<file path="config.mk">
export PLATFORM = asap7
export DESIGN_NAME = fpu_chain_sequencer
export DESIGN_NICKNAME = d
export VERILOG_FILES = /design/src/rtl/fpu_seq_pkg.sv /design/src/rtl/fpu_seq_acc_bank.sv /design/src/rtl/fpu_chain_sequencer.sv
export SDC_FILE = /design/constraint.sdc
export NUM_CORES = 1
export LEC_CHECK = 0
export BUFFER_PORTS_ARGS = -buffer_cell BUFx2_ASAP7_75t_R
export CORE_MARGIN = 1
export CORE_UTILIZATION = 55
export CORNER = BC
export CTS_BUF_LIST = BUFx16f_ASAP7_75t_R
export CTS_CLUSTER_SIZE = 24
export DETAILED_ROUTE_END_ITERATION = 8
export HOLD_SLACK_MARGIN = 6.0
export PLACE_DENSITY = 0.93
export SLEW_MARGIN = 10
export SYNTH_ARGS = -nofsm -noshare
export SYNTH_HDL_FRONTEND = slang
export SYNTH_HIERARCHICAL = 1
export SYNTH_MINIMUM_KEEP_SIZE = 0
export SYNTH_SLANG_ARGS = --single-unit
</file>
<file path="constraint.sdc">
# times in ps, capacitances in fF
create_clock -name clk -period 275 [get_ports clk]
set_input_delay 27.5 -clock clk [delete_from_list [all_inputs] [get_ports clk]]
set_output_delay 27.5 -clock clk [all_outputs]
set_load 10 [all_outputs]
</file>
<file path="src/rtl/fpu_seq_pkg.sv">
// Shared types for the FPU chain sequencer.
// Holds the FSM encoding, the FPU op codes and the op legality check.
package fpu_seq_pkg;

    typedef enum logic [2:0] {
        IDLE,
        CHECK,
        LAUNCH,
        WAIT,
        CAPTURE,
        NEXT
    } state_t;

    localparam logic [2:0] OP_ADD = 3'b000;
    localparam logic [2:0] OP_SUB = 3'b001;
    localparam logic [2:0] OP_MUL = 3'b010;
    localparam logic [2:0] OP_DIV = 3'b011;

    function automatic logic is_legal_op(input logic [2:0] op);
        return op inside {OP_ADD, OP_SUB, OP_MUL, OP_DIV};
    endfunction

endpackage

</file>
<file path="src/rtl/fpu_seq_acc_bank.sv">
// Per-channel accumulator registers for the FPU chain sequencer.
// One write port, one broadcast load port and one read mux.
module fpu_seq_acc_bank #(
    parameter int                DATA_W   = 64,
    parameter int                NUM_CH   = 4,
    parameter int                CW       = 2,
    parameter logic [DATA_W-1:0] INIT_VAL = '0
) (
    input  logic              clk,
    input  logic              rst,
    input  logic              wr_en,
    input  logic [CW-1:0]     wr_ch,
    input  logic [DATA_W-1:0] wr_data,
    input  logic              ld_en,
    input  logic [DATA_W-1:0] ld_data,
    input  logic [CW-1:0]     rd_ch,
    output logic [DATA_W-1:0] rd_data
);

    logic [DATA_W-1:0] acc_q [NUM_CH];

    always_ff @(posedge clk) begin
        if (!rst) begin
            for (int i = 0; i < NUM_CH; i++) begin
                acc_q[i] <= INIT_VAL;
            end
        end else if (ld_en) begin
            for (int i = 0; i < NUM_CH; i++) begin
                acc_q[i] <= ld_data;
            end
        end else if (wr_en) begin
            acc_q[wr_ch] <= wr_data;
        end
    end

    assign rd_data = acc_q[rd_ch];

endmodule

</file>
<file path="src/rtl/fpu_chain_sequencer.sv">
// Sequences one FPU operation per channel on every sample strobe,
// feeding each result back into that channel's accumulator.
module fpu_chain_sequencer #(
    parameter int                DATA_W    = 64,
    parameter int                NUM_CH    = 4,
    parameter int                EN_CYCLES = 2,
    parameter int                TIMEOUT   = 255,
    parameter logic [DATA_W-1:0] INIT_VAL  = '0,
    localparam int               CW        = (NUM_CH > 1) ? $clog2(NUM_CH) : 1
) (
    input  logic                     clk,
    input  logic                     rst,
    input  logic                     sample_strobe,
    input  logic [NUM_CH*DATA_W-1:0] ch_opa,
    input  logic [NUM_CH*3-1:0]      ch_op,
    input  logic [1:0]               rmode,
    input  logic                     acc_load,
    input  logic [DATA_W-1:0]        acc_load_val,
    output logic                     fpu_enable,
    output logic [2:0]               fpu_op,
    output logic [1:0]               fpu_rmode,
    output logic [DATA_W-1:0]        fpu_opa,
    output logic [DATA_W-1:0]        fpu_opb,
    input  logic [DATA_W-1:0]        fpu_out,
    input  logic                     fpu_ready,
    input  logic                     fpu_exception,
    output logic                     res_valid,
    output logic [CW-1:0]            res_ch,
    output logic [DATA_W-1:0]        res_data,
    output logic                     res_exc,
    output logic                     busy,
    output logic                     overrun,
    output logic                     timeout_err,
    output logic                     illegal_op
);

    import fpu_seq_pkg::*;

    localparam int EW = (EN_CYCLES > 1) ? $clog2(EN_CYCLES) : 1;
    localparam int TW = $clog2(TIMEOUT + 1);

    localparam logic [CW-1:0] LAST_CH = CW'(NUM_CH - 1);
    localparam logic [EW-1:0] EN_LAST = EW'(EN_CYCLES - 1);
    localparam logic [TW-1:0] TO_MAX  = TW'(TIMEOUT);

    state_t            state_q;
    state_t            state_d;
    logic [CW-1:0]     ch_q;
    logic [EW-1:0]     en_cnt_q;
    logic [TW-1:0]     wait_cnt_q;
    logic [2:0]        op_arr  [NUM_CH];
    logic [DATA_W-1:0] opa_arr [NUM_CH];
    logic [2:0]        cur_op;
    logic [DATA_W-1:0] acc_rd;
    logic              op_ok;
    logic              got_ready;
    logic              acc_we;
    logic              acc_ld;

    for (genvar g = 0; g < NUM_CH; g++) begin : g_unpack
        assign op_arr[g]  = ch_op[g*3 +: 3];
        assign opa_arr[g] = ch_opa[g*DATA_W +: DATA_W];
    end

    assign cur_op     = op_arr[ch_q];
    assign op_ok      = is_legal_op(cur_op);
    assign got_ready  = (state_q == WAIT) && fpu_ready;
    assign acc_we     = (state_q == CAPTURE);
    assign acc_ld     = (state_q == IDLE) && acc_load;
    assign busy       = (state_q != IDLE);
    assign fpu_enable = (state_q == LAUNCH);

    fpu_seq_acc_bank #(
        .DATA_W  (DATA_W),
        .NUM_CH  (NUM_CH),
        .CW      (CW),
        .INIT_VAL(INIT_VAL)
    ) u_acc (
        .clk    (clk),
        .rst    (rst),
        .wr_en  (acc_we),
        .wr_ch  (ch_q),
        .wr_data(res_data),
        .ld_en  (acc_ld),
        .ld_data(acc_load_val),
        .rd_ch  (ch_q),
        .rd_data(acc_rd)
    );

    always_comb begin
        state_d = state_q;
        unique case (state_q)
            IDLE:    if (sample_strobe) state_d = CHECK;
            CHECK:   state_d = op_ok ? LAUNCH : NEXT;
            LAUNCH:  if (en_cnt_q == EN_LAST) state_d = WAIT;
            WAIT: begin
                if (fpu_ready) begin
                    state_d = CAPTURE;
                end else if (wait_cnt_q == TO_MAX) begin
                    state_d = NEXT;
                end
            end
            CAPTURE: state_d = NEXT;
            NEXT:    state_d = (ch_q == LAST_CH) ? IDLE : CHECK;
            default: state_d = IDLE;
        endcase
    end

    always_ff @(posedge clk) begin
        if (!rst) begin
            state_q <= IDLE;
        end else begin
            state_q <= state_d;
        end
    end

    always_ff @(posedge clk) begin
        if (!rst) begin
            ch_q        <= '0;
            en_cnt_q    <= '0;
            wait_cnt_q  <= '0;
            fpu_op      <= '0;
            fpu_rmode   <= '0;
            fpu_opa     <= '0;
            fpu_opb     <= '0;
            res_valid   <= 1'b0;
            res_ch      <= '0;
            res_data    <= '0;
            res_exc     <= 1'b0;
            overrun     <= 1'b0;
            timeout_err <= 1'b0;
            illegal_op  <= 1'b0;
        end else begin
            en_cnt_q   <= (state_q == LAUNCH) ? en_cnt_q + 1'b1 : '0;
            wait_cnt_q <= (state_q == WAIT) ? wait_cnt_q + 1'b1 : '0;
            res_valid  <= got_ready;

            if (state_q == IDLE && sample_strobe) begin
                ch_q <= '0;
            end else if (state_q == NEXT && ch_q != LAST_CH) begin
                ch_q <= ch_q + 1'b1;
            end

            // Operands are frozen here so later input changes cannot disturb the op.
            if (state_q == CHECK) begin
                if (op_ok) begin
                    fpu_op    <= cur_op;
                    fpu_rmode <= rmode;
                    fpu_opa   <= opa_arr[ch_q];
                    fpu_opb   <= acc_rd;
                end else begin
                    illegal_op <= 1'b1;
                end
            end

            if (got_ready) begin
                res_ch   <= ch_q;
                res_data <= fpu_out;
                res_exc  <= fpu_exception;
            end

            if (sample_strobe && state_q != IDLE) begin
                overrun <= 1'b1;
            end

            if (state_q == WAIT && !fpu_ready && wait_cnt_q == TO_MAX) begin
                timeout_err <= 1'b1;
            end
        end
    end

endmodule
</file>
# Yosys cells after proc, flatten, opt, wreduce, memory -nomap -nowiden
# Memories as Yosys holds them, arrays and structs flattened. A register that Yosys moved wholly into a read port is not among the register bits.
# Index checks and enable logic that the tools add are counted.
# totals
memories,1
ff_bits,154
ram_bits,256
out_inout_bits,206
input_bits,404
elab_cells,88
# mem_list
name,words,width,read_ports,rd_ports_with_merged_regs,write_ports,line_no,rtl
u_acc.acc_q,4,64,1,1,4,fpu_seq_acc_bank.sv:20,logic [DATA_W-1:0] acc_q [NUM_CH];
# classes
reduce_logical,20
mux,28
magnitude_cmp,1
addsub,3
eq_ne,14
bitwise,7
# ops
op,count
$mux W64,7
$bmux W64 S2,1
$reduce_or A64 Y1,1
$mux W3,7
$pmux W3 S6,1
$eq A3 B2 Y1 const B,4
$mux W1,10
$add A8 B1 Y8 const B,1
$eq A8 B8 Y1 const B,1
$reduce_and A2 Y1,4
$logic_and A1 B1 Y1,7
$bmux W3 S2,1
$eq A3 B1 Y1 const B,2
$eq A3 B3 Y1 const B,2
$logic_not A3 Y1,2
$ne A2 B2 Y1 const B,2
$or A1 B1 Y1,4
$reduce_bool A4 Y1,1
$ge A3 B3 Y1 const B,1
$ne A3 B2 Y1 const B,1
$not A2 Y3,1
$reduce_and A3 Y1,1
$reduce_bool A3 Y1,1
$add A2 B1 Y2 const B,1
7 further kinds,9

# Longest topological paths before layout
# Gate-level depths: netlist of run 1.
# logic_depth
ltp_word,8
ltp_mapped,9

# Cells and area by module
# The synthesis of run 1 kept the hierarchy.
# by_module_without_submodules
module,n_inst,cells_per_inst,area_per_inst_um2
fpu_seq_acc_bank,1,1278,175.354
fpu_chain_sequencer,1,1413,164.608

# Worst setup path after synthesis of run 1
# OpenSTA, ideal clock, no wires.
# synth_timing
path_kind,reg-to-reg
startpoint,reg ch_q[0]
endpoint,reg fpu_opb[10] (read register of u_acc.acc_q)
setup_slack_ps,31.1
arrival_ps,233.8
period_less_slack_ps,243.9
stages_incl_launch_ff,9
cell_sequence,DFFHQNx1 > BUFx2 > INVx1 > BUFx2 > INVx1 > BUFx2 > OA211x2 > AO21x1 > OA211x2
# synth_between
elab_chain_len,7
word_cells_on_any_way,10
classes_between,eq/ne (3); mux (3); bitwise (1); reduce/logical (3)
# synth_rtl
element,line_no,rtl
start: declaration,fpu_chain_sequencer.sv:48,logic [CW-1:0] ch_q;
start signal: assignment,fpu_chain_sequencer.sv:141,ch_q <= ch_q + 1'b1;
$not A2 Y3 (not written as such),fpu_chain_sequencer.sv:65,assign cur_op = op_arr[ch_q];
$bmux W3 S2,fpu_chain_sequencer.sv:65,
$mux W3 (not written as such) (2 in a row),fpu_chain_sequencer.sv:65,
"$eq A3 B1 Y1, or another cell as far along",fpu_seq_pkg.sv:20,"return op inside {OP_ADD, OP_SUB, OP_MUL, OP_DIV};"
$reduce_bool A4 Y1,fpu_seq_pkg.sv:20,
$reduce_and A2 Y1 (no line),n/a,
end: declaration,fpu_chain_sequencer.sv:23,"output logic [DATA_W-1:0] fpu_opb,"
# Parallel ways exist; a longest one is shown, timed or not. The select of a mux whose other input is x is not followed.
# A chain may end at the register's enable or synchronous reset.

# Final worst setup path of run 1
# layout_timing
startpoint,reg ch_q[1]
endpoint,reg fpu_opb[52] (read register of u_acc.acc_q)
# Same word-level chain as after synthesis.

==> run metrics, run 1 <==
slowest stage delay, CP 55 ps; initial core utilization 55.8%; final wirelength 9610 um; wire length per cell 2.64 um; vias in the first global route between 20k and 30k; Overflow after GRT 0; final period utilization 95.9%; synthesized net count 3095; via count around 29k; Port Buffers a little over 600; Worst Path Max Fanout 86; Final Critical Period roughly 260 ps; number of distinct library cells after synthesis 29; async set-reset flop share out of synthesis 0%; Setup crit end kind register; CP required 328 ps; critical path's slowest cell DFFHQNx1; Switching Power 3690 uW; fmax 3790 MHz; largest net degree at the start of global routing 93; Die Y 26.9 um; Ys Warns 33; final hold violation count 0; Final Max Slew Viols 0; CP arrival approximately 320 ps; 1st-iter DRT viols 1068; setup TNS 0 ps; die area slightly above 700 um2; Post-Syn Instances 2691; Via-to-Cell Ratio 7.86; MaxCap Viol Count 0; synthesized cell area roughly 340 um2; Seq/Total Area, Yosys 40.7%; post-detail-place hpwl 6410 um; Clock Pin Slew Worst Setup and Hold Paths 17 ps; # nets final between 3k and 4k; top cell family by delay on the critical path compound AO/OA/AOI/OAI gates; # DRC 0; HP Class input pin to register; Post-synth top flop DFFHQNx1; Num CTS Buffers 25; Detail Route Antenna Nets 0; Seq cells post-synth 474; routability congestion estimate around 0.60; gr usage total 15.4%; Yosys top cell by area DFFHQNx1; most area-consuming cells after synthesis DFFHQNx1 41%, OA211x2 9.3%, AO221x2 8.9%; Fillers 2753; worst skew pair latency between 60 and 70 ps; Logic pwr share 41.2%; first-pass GRT wire length 14400 um; Boundary Pins 610; Synth Area per Inst between 0.1 and 0.15 um2; CTS tree done; RSZ-0062 raised after global routing false; Setup-failing EPs final 0; CTS Buffer Depth 3; clock share of power 17.9%; clk sinks about 470; count leader, synth DFFHQNx1; maximum vdd drop 0.0102 V; Inserted Diodes 0; Flop pwr share 40.9%; CTS root buffer BUFx16f; CP cell instances INVx6 > BUFx6f > NAND2x1 > OA211x2 > AO21x1 > OA211x2; critical path type register to register; Slew headroom approximately 37%; core area 609 um2; commonest cells in the netlist 474 x DFFHQNx1, 472 x INVx1, 329 x AO21x1, 270 x OA211x2, 211 x NAND2x1; # H-tree levels 1; Slew @ Worst Pin 203 ps; status finished, final reports clean; placed inst area 376 um2; leakage 0.269 uW; design area 406 um2; die width 26.9 um; Startpoint Class register; FP Rows 91; WP buf/inv 2; share of layout cells above drive strength 1 between 50% and 60%; 1st-pass router iterations 5; clk_skew 7.16 ps; post_cts resized 0; Sw Share 36.8%; area share of the largest cell type after synthesis about two fifths; Int Pwr approximately 6300 uW; area delta synth->final 19.3%; Most common cell on crit path OA211x2; power density over the cells 24700 mW/mm2
==> cell families after synthesis <==
group	count (synthesis)	synth area share, %
AO/OA/AOI/OAI	931	31.9
flip-flops	474	40.7
buffers and inverters	705	12.4
XOR/XNOR	1	0.0472
AND/OR/NAND/NOR	580	15.0
==> tightest hold or removal path, cell delays in order <==
cell	delay, ps
BUFx2	11
BUFx2	16
AO21x1	16
AND2x2	13
==> metal layers <==
metal / track usage (%) / part of all wire (%) / up-vias / wire length, um
M1: - / - / 10700 / -
M3: 33.6 / 50 / 2721 / 4830
M4: 5.53 / 15 / 448 / 1400
M5: 5.19 / 5.6 / 8 / 538
M2: 30.5 / 29 / 14700 / 2830
M7: 0.138 / 0.10 / - / 10
M6: 0 / 0.010 / 4 / 1
==> placed cells by master (no fill, tap or decap), types with 5 or more instances in the layout <==
| master | synthesis | routed |
|---|---|---|
| BUFx2 | 146 | 892 |
| INVx1 | 472 | 473 |
| DFFHQNx1 | 474 | 473 |
| AO21x1 | 329 | 329 |
| OA211x2 | 270 | 270 |
| NAND2x1 | 211 | 210 |
| AO221x2 | 188 | 188 |
| AND2x2 | 136 | 136 |
| AND3x1 | 81 | 80 |
| OR2x2 | 69 | 69 |
| OA21x2 | 68 | 68 |
| AO221x1 | 68 | 68 |
| NOR2x1 | 65 | 65 |
| BUFx3 | 35 | 34 |
| BUFx6f | 35 | 28 |
| BUFx16f | 0 | 25 |
| INVx2 | 3 | 11 |
| OR3x1 | 5 | 5 |
==> repair_timing <==
action                                 4_1_cts  5_1_grt
endpoints found under the hold margin      339        0
setup buffers                                0        0
hold buffers                               284        0
==> final cells by class <==
type	count	area, um2	area share (%)
sequential	474	138	34.1
multi-input combinational	1512	160	39.4
timing repair buffer	955	72.2	17.8
clock buffer	25	8.02	1.98
tap	182	5.31	1.31
inverter	475	20.9	5.15
clock inverter	15	1.24	0.306
==> path summary, 6_finish.rpt <==
path	startpoint	to	slack, ps	depth (start not counted)
min reg2reg	illegal_op$_SDFFE_PN0P_	illegal_op$_SDFFE_PN0P_	36	1
max reg2reg	ch_q[1]$_SDFFE_PP0P_	fpu_opb[52]$_SDFFE_PN0P_	11	6
max	ch_q[1]$_SDFFE_PP0P_	fpu_opb[52]$_SDFFE_PN0P_	11	6
min	sample_strobe	overrun$_SDFFE_PN0P_	9	4
==> state kept, by name (all words and copies together) (netlist names), 2 cells and up <==
name / flops
fpu_opa: 64
fpu_rmode: 2
wait_cnt_q: 8
res_ch: 2
fpu_opb: 64
fpu_op: 3
state_q: 3
u_acc/acc_q: 256
ch_q: 2
res_data: 64
==> through the flow <==
step	total power, uW	worst slack (ps)	hold WS [ps]	utilization, %	instances
detailed placement	8140	37.1	36.6	61.7	3314
global placement	8090	42.6	36.2	61.7	3314
CTS	9950	26.0	6.02	66.6	3638
global route	10200	3.38	7.43	66.6	3638
finish	10000	11.2	8.83	66.6	3638
floorplan	7500	31.1	35.3	-	2691
==> power by group through the flow <==
stage               combinational, uW  clock [uW]  sequential [uW]
finish                           4130        1790             4100
global route                     4250        1840             4130
CTS                              4080        1780             4090
detailed placement               3960           0             4180
global placement                 3910           0             4170
floorplan                        3380           0             4120
(Power assumes the default switching activity.)
==> run 2: changes to the inputs <==
Settings changed: CORE_UTILIZATION 55 to 50, PLACE_DENSITY 0.93 to 0.9, SYNTH_HIERARCHICAL 1 to not set, SYNTH_MINIMUM_KEEP_SIZE 0 to not set.
Clock period 275 ps to 225 ps, I/O delays scaled along.
==> run metrics, run 2 <==
final period utilization 109% (was 95.9%); largest net degree at the start of global routing 211 (was 93); XOR/XNOR share of the synthesized area 0.0473% (was 0.0472%); critical path's slowest cell OA211x2 (was DFFHQNx1); wire length per cell 2.88 um (was 2.64 um); final hold violation count 0 (unchanged); commonest non-fill, non-tap cell in the layout BUFx2 (unchanged); CTS root buffer BUFx16f (unchanged); end of the worst register-to-register path fpu_opb[19]$_SDFFE_PN0P_ (was fpu_opb[52]$_SDFFE_PN0P_); Overflow after GRT 0 (unchanged); leakage 0.314 uW (was 0.269 uW); via count 31.8k (was 28.6k); area fraction in compound gates after synthesis 30.0% (was 31.9%); maximum vdd drop 0.0115 V (was 0.0102 V); Startpoint Class register (unchanged); Setup crit end kind register (unchanged); HP Class input pin to register (unchanged); Ys Warns 1 (was 33); Setup-failing EPs final 98 (was 0); commonest cells after routing, fill and taps aside 1086 x BUFx2, 470 x DFFHQNx1, 469 x INVx1, 265 x OA211x2, 256 x AO222x2 (was 892 x BUFx2, 473 x INVx1, 473 x DFFHQNx1, 329 x AO21x1, 270 x OA211x2); CP cell instances INVx3 > BUFx8 > OA211x2 > OR3x1 > AND3x1 (was INVx6 > BUFx6f > NAND2x1 > OA211x2 > AO21x1 > OA211x2); Clock Pin Slew Worst Setup and Hold Paths 18 ps (was 17 ps); number of distinct library cells after synthesis 34 (was 29); 1st-pass router iterations 5 (unchanged); Reg2Reg Depth 5 (was 6); critical path type register to register (unchanged); largest reg by FF count u_acc.acc_q (was u_acc/acc_q); Yosys top cell by area DFFHQNx1 (unchanged); # nets final 4096 (was 3847); setup TNS -718 ps (was 0 ps); post-detail-place hpwl 6820 um (was 6410 um); routability congestion estimate 0.611 (was 0.602); most area-consuming cells after synthesis DFFHQNx1 41%, AO222x2 13%, OA211x2 9.1% (was DFFHQNx1 41%, OA211x2 9.3%, AO221x2 8.9%); FP Rows 96 (was 91); MaxCap Viol Count 0 (unchanged); Die Y 28.0 um (was 26.9 um); CP arrival 302 ps (was 317 ps); share of layout cells above drive strength 1 58.1% (was 50.3%); routed length on M2 3350 um (was 2830 um); area share of the largest cell type after synthesis 40.8% (was 40.7%); Seq/Total Area, Yosys 40.8% (was 40.7%); M4 WL 1970 um (was 1400 um); Num CTS Buffers 25 (unchanged); Final Max Slew Viols 0 (unchanged); CTS tree done (unchanged); gr usage total 15.3% (was 15.4%); clk_skew 8.16 ps (was 7.16 ps); Post-Syn Instances 2639 (was 2691); Worst Path Max Fanout 69 (was 86); worst skew pair latency 64 ps (was 62 ps); synthesized net count 3043 (was 3095); largest family of logic cells by synthesized area compound AO/OA/AOI/OAI gates (unchanged); Port Buffers 609 (unchanged); Detail Route Antenna Nets 0 (unchanged); die width 28.0 um (was 26.9 um); sink of the worst hold path u_acc.acc_q[0][60]$_DFFE_PP_ (was overrun$_SDFFE_PN0P_); Slew @ Worst Pin 165 ps (was 203 ps); fmax 4080 MHz (was 3790 MHz); Boundary Pins 610 (unchanged); Fillers 2530 (was 2753); Final Critical Period 245 ps (was 264 ps); hold depth 4 (unchanged); Worst R2R Start ch_q[1]$_SDFFE_PP0P_ (unchanged); R2R Setup Slk -20 ps (was 11 ps); Via-to-Cell Ratio 8.06 (was 7.86); count leader, synth DFFHQNx1 (unchanged); RSZ-0062 raised after global routing true (was false); failing checks setup timing; final wirelength 11400 um (was 9610 um); CTS Buffer Depth 3 (unchanged); final core utilization 66.1% (was 66.6%); max FFs per register 256 (unchanged); Seq cells post-synth 474 (unchanged); min-delay src acc_load_val[60] (was sample_strobe); async set-reset flop share out of synthesis 0% (unchanged); Slew headroom 48.5% (was 36.6%); commonest cells in the netlist 474 x DFFHQNx1, 469 x INVx1, 268 x NAND2x1, 265 x OA211x2, 256 x AO222x2 (was 474 x DFFHQNx1, 472 x INVx1, 329 x AO21x1, 270 x OA211x2, 211 x NAND2x1); area delta synth->final 31.2% (was 19.3%); clk sinks 474 (unchanged); 1st-iter DRT viols 1146 (was 1068); Synth Area per Inst 0.129 um2 (was 0.126 um2); # H-tree levels 1 (unchanged); Post-synth top flop DFFHQNx1 (unchanged); synthesized cell area 339 um2 (was 340 um2); M3 wire length 5270 um (was 4830 um); initial core utilization 50.4% (was 55.8%); simple-gate share of the synthesized area 17.1% (was 15.0%); slowest stage delay, CP 67 ps (was 55 ps); CP required 282 ps (was 328 ps); core area 673 um2 (was 609 um2); power density over the cells 28200 mW/mm2 (was 24700 mW/mm2); first-pass GRT wire length 15500 um (was 14400 um); Worst Setup Slack, final -20.1 ps (was 11.2 ps); vias in the first global route 28.1k (was 26.8k); status finished, violations left (was finished, final reports clean); adder-cell area share of the yosys netlist 0% (unchanged); die area 787 um2 (was 722 um2); Inserted Diodes 0 (unchanged); # DRC 0 (unchanged)
==> run 2: changes by cell type after synthesis, sizes merged, moves of 3 or more <==
cell | previous run | this run
NAND2 | 211 | 268
AO221 | 256 | 1
AO222 | 0 | 256
OR3 | 5 | 69
AO21 | 329 | 204
INV | 475 | 472
BUF | 230 | 246
OA211 | 270 | 265
NOR2 | 65 | 1
NOR3 | 0 | 4
==> run 2: per-stage QoR <==
step | area, um2 | cells | hold WS [ps] | setup slack [ps] | total power, uW
2_1_floorplan | 339 | 2639 | 29.2 | 17.3 | 8700
3_3_place_gp | 382 | 3335 | 40.6 | 2.48 | 9500
3_5_place_dp | 382 | 3335 | 41.2 | -1.42 | 9550
4_1_cts | 427 | 3860 | 6.24 | -0.281 | 11900
5_1_grt | 445 | 3946 | 5.73 | -12.8 | 12800
6_report | 445 | 3946 | 7.06 | -20.1 | 12500
==> run 2: timing repair <==
item                       CTS  global route
hold endpoints to repair   391             1
setup buffers                0            51
gates resized for setup      3           161
gates cloned                 0            36
setup endpoints to repair    9           269
pin swaps                    0            73
hold buffers               485             1
==> run 2: power breakdown <==
group	internal, uW	switching, uW
registers	4440	443
clock network	1080	1150
logic	2540	2880
total	8070	4480
==> run 2: layer usage <==
| layer | vias to the layer above | GRT usage (%) |
|---|---|---|
| M1 | 11300 | - |
| M2 | 16100 | 34.2 |
| M3 | 3719 | 30.1 |
| M4 | 679 | 4.99 |
| M5 | 9 | 5.70 |
| M6 | 2 | 0 |
| M7 | - | 0 |
==> run 2: worst max-delay path, delay by kind of cell, from the launching register on <==
family / cells / cell delay, ps
compound gates: 1 / 67
flops: 1 / 49
buf+inv: 2 / 38
simple gates: 2 / 34
==> run 2: worst max-delay path by stage <==
stage,startpoint,end,slack (ps)
CTS,ch_q[0]$_SDFFE_PP0P_,fpu_opb[34]$_SDFFE_PN0P_,-0.3
floorplan,state_q[1]$_SDFFE_PN0P_,fpu_opa[24]$_SDFFE_PN0P_,17
global route,state_q[2]$_SDFFE_PN0P_,u_acc.acc_q[2][37]$_DFFE_PP_,-13
global placement,ch_q[0]$_SDFFE_PP0P_,fpu_opb[30]$_SDFFE_PN0P_,2
detailed placement,ch_q[0]$_SDFFE_PP0P_,fpu_opb[23]$_SDFFE_PN0P_,-1
finish,ch_q[1]$_SDFFE_PP0P_,fpu_opb[19]$_SDFFE_PN0P_,-20
==> run 2: final cells by class <==
| cell class | count | area [um2] | share of cell area, % |
|---|---|---|---|
| clock buffer | 26 | 8.34 | 1.87 |
| clock inverter | 14 | 0.977 | 0.220 |
| inverter | 472 | 20.8 | 4.68 |
| multi-input combinational | 1448 | 162 | 36.3 |
| sequential | 474 | 138 | 31.1 |
| tap | 241 | 7.03 | 1.58 |
| timing repair buffer | 1271 | 108 | 24.2 |
==> run 2: cell families after synthesis <==
group / count (synthesis)
DFF: 474
and+or+nand+nor: 644
AOI/OAI and AO/OA: 802
xor gates and xnor gates: 1
buffers and inverters: 718
==> run 3: changes to the inputs <==
Settings changed: GPL_TIMING_DRIVEN set to 0, SYNTH_HIERARCHICAL set to 1, SYNTH_MINIMUM_KEEP_SIZE set to 0.
==> run metrics, run 3 (synthesized netlist as in run 1, its figures left out) <==
Final Max Slew Viols 0 (unchanged); Slew headroom 83.5% (was 48.5%); 1st-pass router iterations 7 (was 5); # H-tree levels 1 (unchanged); max FFs per register 256 (unchanged); design area 437 um2 (was 445 um2); die area 788 um2 (was 787 um2); Clock Pin Slew Worst Setup and Hold Paths 17 ps (was 18 ps); final hold violation count 0 (unchanged); power density over the cells 29200 mW/mm2 (was 28200 mW/mm2); commonest non-fill, non-tap cell in the layout BUFx2 (unchanged); CTS Buffer Depth 3 (unchanged); share of layout cells above drive strength 1 54.3% (was 58.1%); Most common cell on crit path BUFx6f; wire length per cell 2.70 um (was 2.88 um); top cell family by delay on the critical path buffers and inverters (was compound AO/OA/AOI/OAI gates); via count 30.4k (was 31.8k); CP required 276 ps (was 282 ps); Worst Setup Slack, final 3.42 ps (was -20.1 ps); critical path's slowest cell DFFHQNx2 (was OA211x2); HP Class input pin to register (unchanged); slowest stage delay, CP 49 ps (was 67 ps); status finished, final reports clean (was finished, violations left); first-pass GRT wire length 15500 um (about the same); Num CTS Buffers 25 (unchanged); RSZ-0062 raised after global routing true (unchanged); Die Y 28.1 um (was 28.0 um); final core utilization 64.7% (was 66.1%); placed inst area 391 um2 (was 382 um2); worst skew pair latency 62 ps (was 64 ps); WP buf/inv 6 (was 2); # DRC 0 (unchanged); area delta synth->final 28.5% (was 31.2%); Slew @ Worst Pin 52.9 ps (was 165 ps); initial core utilization 50.4% (about the same); MaxCap Viol Count 0 (unchanged); fmax 4510 MHz (was 4080 MHz); Port Buffers 608 (was 609); area of the multi-input gates 160 um2 (was 162 um2); Detail Route Antenna Nets 0 (unchanged); maximum vdd drop 0.0147 V (was 0.0115 V); post-detail-place hpwl 7630 um (was 6820 um); FP Rows 96 (unchanged); largest net degree at the start of global routing 25 (was 211); register area 138 um2 (about the same); Setup-failing EPs final 0 (was 98); leakage 0.299 uW (was 0.314 uW); final wirelength 10800 um (was 11400 um); Final Critical Period 222 ps (was 245 ps); sink of the worst hold path fpu_opa[30]$_SDFFE_PN0P_ (was u_acc.acc_q[0][60]$_DFFE_PP_); 1st-iter DRT viols 975 (was 1146); Reg2Reg Depth 9 (was 5); # nets final 4151 (was 4096); core area 675 um2 (was 673 um2); Overflow after GRT 0 (unchanged); clk sinks 474 (unchanged); vias in the first global route 28.1k (about the same); commonest cells after routing, fill and taps aside 1106 x BUFx2, 472 x DFFHQNx1, 471 x INVx1, 329 x AO21x1, 270 x OA211x2 (was 1086 x BUFx2, 470 x DFFHQNx1, 469 x INVx1, 265 x OA211x2, 256 x AO222x2); end of the worst register-to-register path u_acc/acc_q[2][18]$_DFFE_PP_ (was fpu_opb[19]$_SDFFE_PN0P_); Fillers 3054 (was 2530); gr usage total 15.5% (was 15.3%); dpl ws -51.9 ps (was -1.42 ps); Boundary Pins 610 (unchanged); largest reg by FF count u_acc/acc_q (was u_acc.acc_q); clk_skew 7.49 ps (was 8.16 ps); Startpoint Class register (unchanged); min-delay src ch_opa[94] (was acc_load_val[60]); CP cell instances BUFx6f > INVx6 > BUFx12f > INVx2 > NAND2x1 > OA211x2 > BUFx6f > BUFx6f > AO221x2 (was INVx3 > BUFx8 > OA211x2 > OR3x1 > AND3x1); hold depth 4 (unchanged); CTS root buffer BUFx16f (unchanged); CTS tree done (unchanged); CP arrival 272 ps (was 302 ps); Via-to-Cell Ratio 7.58 (was 8.06); final period utilization 98.5% (was 109%); routability congestion estimate 0.656 (was 0.611); critical path type register to register (unchanged); R2R Setup Slk 3 ps (was -20 ps); Setup crit end kind register (unchanged); Worst R2R Start ch_q[0]$_SDFFE_PP0P_ (was ch_q[1]$_SDFFE_PP0P_); Worst Path Max Fanout 14 (was 69); Inserted Diodes 0 (unchanged); die width 28.1 um (was 28.0 um)
[run 3: cell count changes in the layout (fill, tap and decap cells not counted), moves of 7 or more]
cell,delta
AO21x1,+125
AO221x2,+188
BUFx2,+20
NAND2x2,-20
OR3x1,-64
BUFx4f,+8
AO221x1,+67
NAND2x1,-37
AO222x2,-256
BUFx16f,-7
NOR2x1,+64
BUFx12f,-13
AND3x4,-7
[run 3: per-layer routing]
metal / part of all wire (%) / wire, um / vias to the layer above / track usage [%]
M7: 0 / 0 / - / 0.00704
M6: 0.0093 / 1 / 2 / 0.0156
M5: 6.2 / 672 / 10 / 5.77
M4: 16 / 1770 / 533 / 6.46
M3: 48 / 5140 / 3085 / 31.8
M2: 30 / 3220 / 15400 / 31.8
M1: - / - / 11300 / -
[run 3: how the worst max path moves through the flow]
stage,startpoint,end,slack [ps],depth (start not counted)
floorplan,ch_q[0]$_SDFFE_PP0P_,fpu_opb[10]$_SDFFE_PN0P_,7,8
global placement,ch_q[0]$_SDFFE_PP0P_,fpu_opb[8]$_SDFFE_PN0P_,-53,8
detailed placement,ch_q[0]$_SDFFE_PP0P_,fpu_opb[8]$_SDFFE_PN0P_,-52,8
CTS,ch_q[0]$_SDFFE_PP0P_,fpu_opb[2]$_SDFFE_PN0P_,0.3,8
global route,ch_q[0]$_SDFFE_PP0P_,fpu_opb[17]$_SDFFE_PN0P_,-3,9
finish,ch_q[0]$_SDFFE_PP0P_,u_acc/acc_q[2][18]$_DFFE_PP_,3,9
[run 3: repair_timing]
action	CTS	global route
hold buffers	393	3
hold endpoints to repair	390	3
cloned	1	8
pin swaps	1	2
setup buffers	9	7
gates resized for setup	57	84
endpoints found under the setup margin	411	251
[run 3: area by class of cell]
class                      count  share of cell area [%]
tap                          241                    1.61
buffer                       230                    5.71
timing repair buffer        1029                    17.4
sequential                   474                    31.7
inverter                     475                    4.81
multi-input combinational   1512                    36.5
clock inverter                17                   0.371
clock buffer                  26                    1.91
[run 3: metrics by stage]
step / instances / TNS, ps / power (uW) / hold slack, ps
finish: 4004 / 0 / 12700 / 7.88
global route: 4004 / -40.4 / 13000 / 6.18
CTS: 3986 / 0 / 12500 / 6.30
detailed placement: 3540 / -11838 / 10200 / 36.6
global placement: 3540 / -12277 / 10100 / 36.4
floorplan: 2691 / 0 / 9170 / 33.6
[run 3: power breakdown]
group / switching [uW] / internal, uW / total [uW]
Combinational: 3060 / 2450 / 5510
Sequential: 425 / 4550 / 4980
Clock: 1160 / 1090 / 2250
[run 3: worst register-to-register path, delay by kind of cell (launching register included)]
| family | cells | stage delay [ps] |
|---|---|---|
| compound gates | 2 | 53 |
| simple gates | 1 | 10 |
| flops | 1 | 49 |
| buf+inv | 6 | 98 |
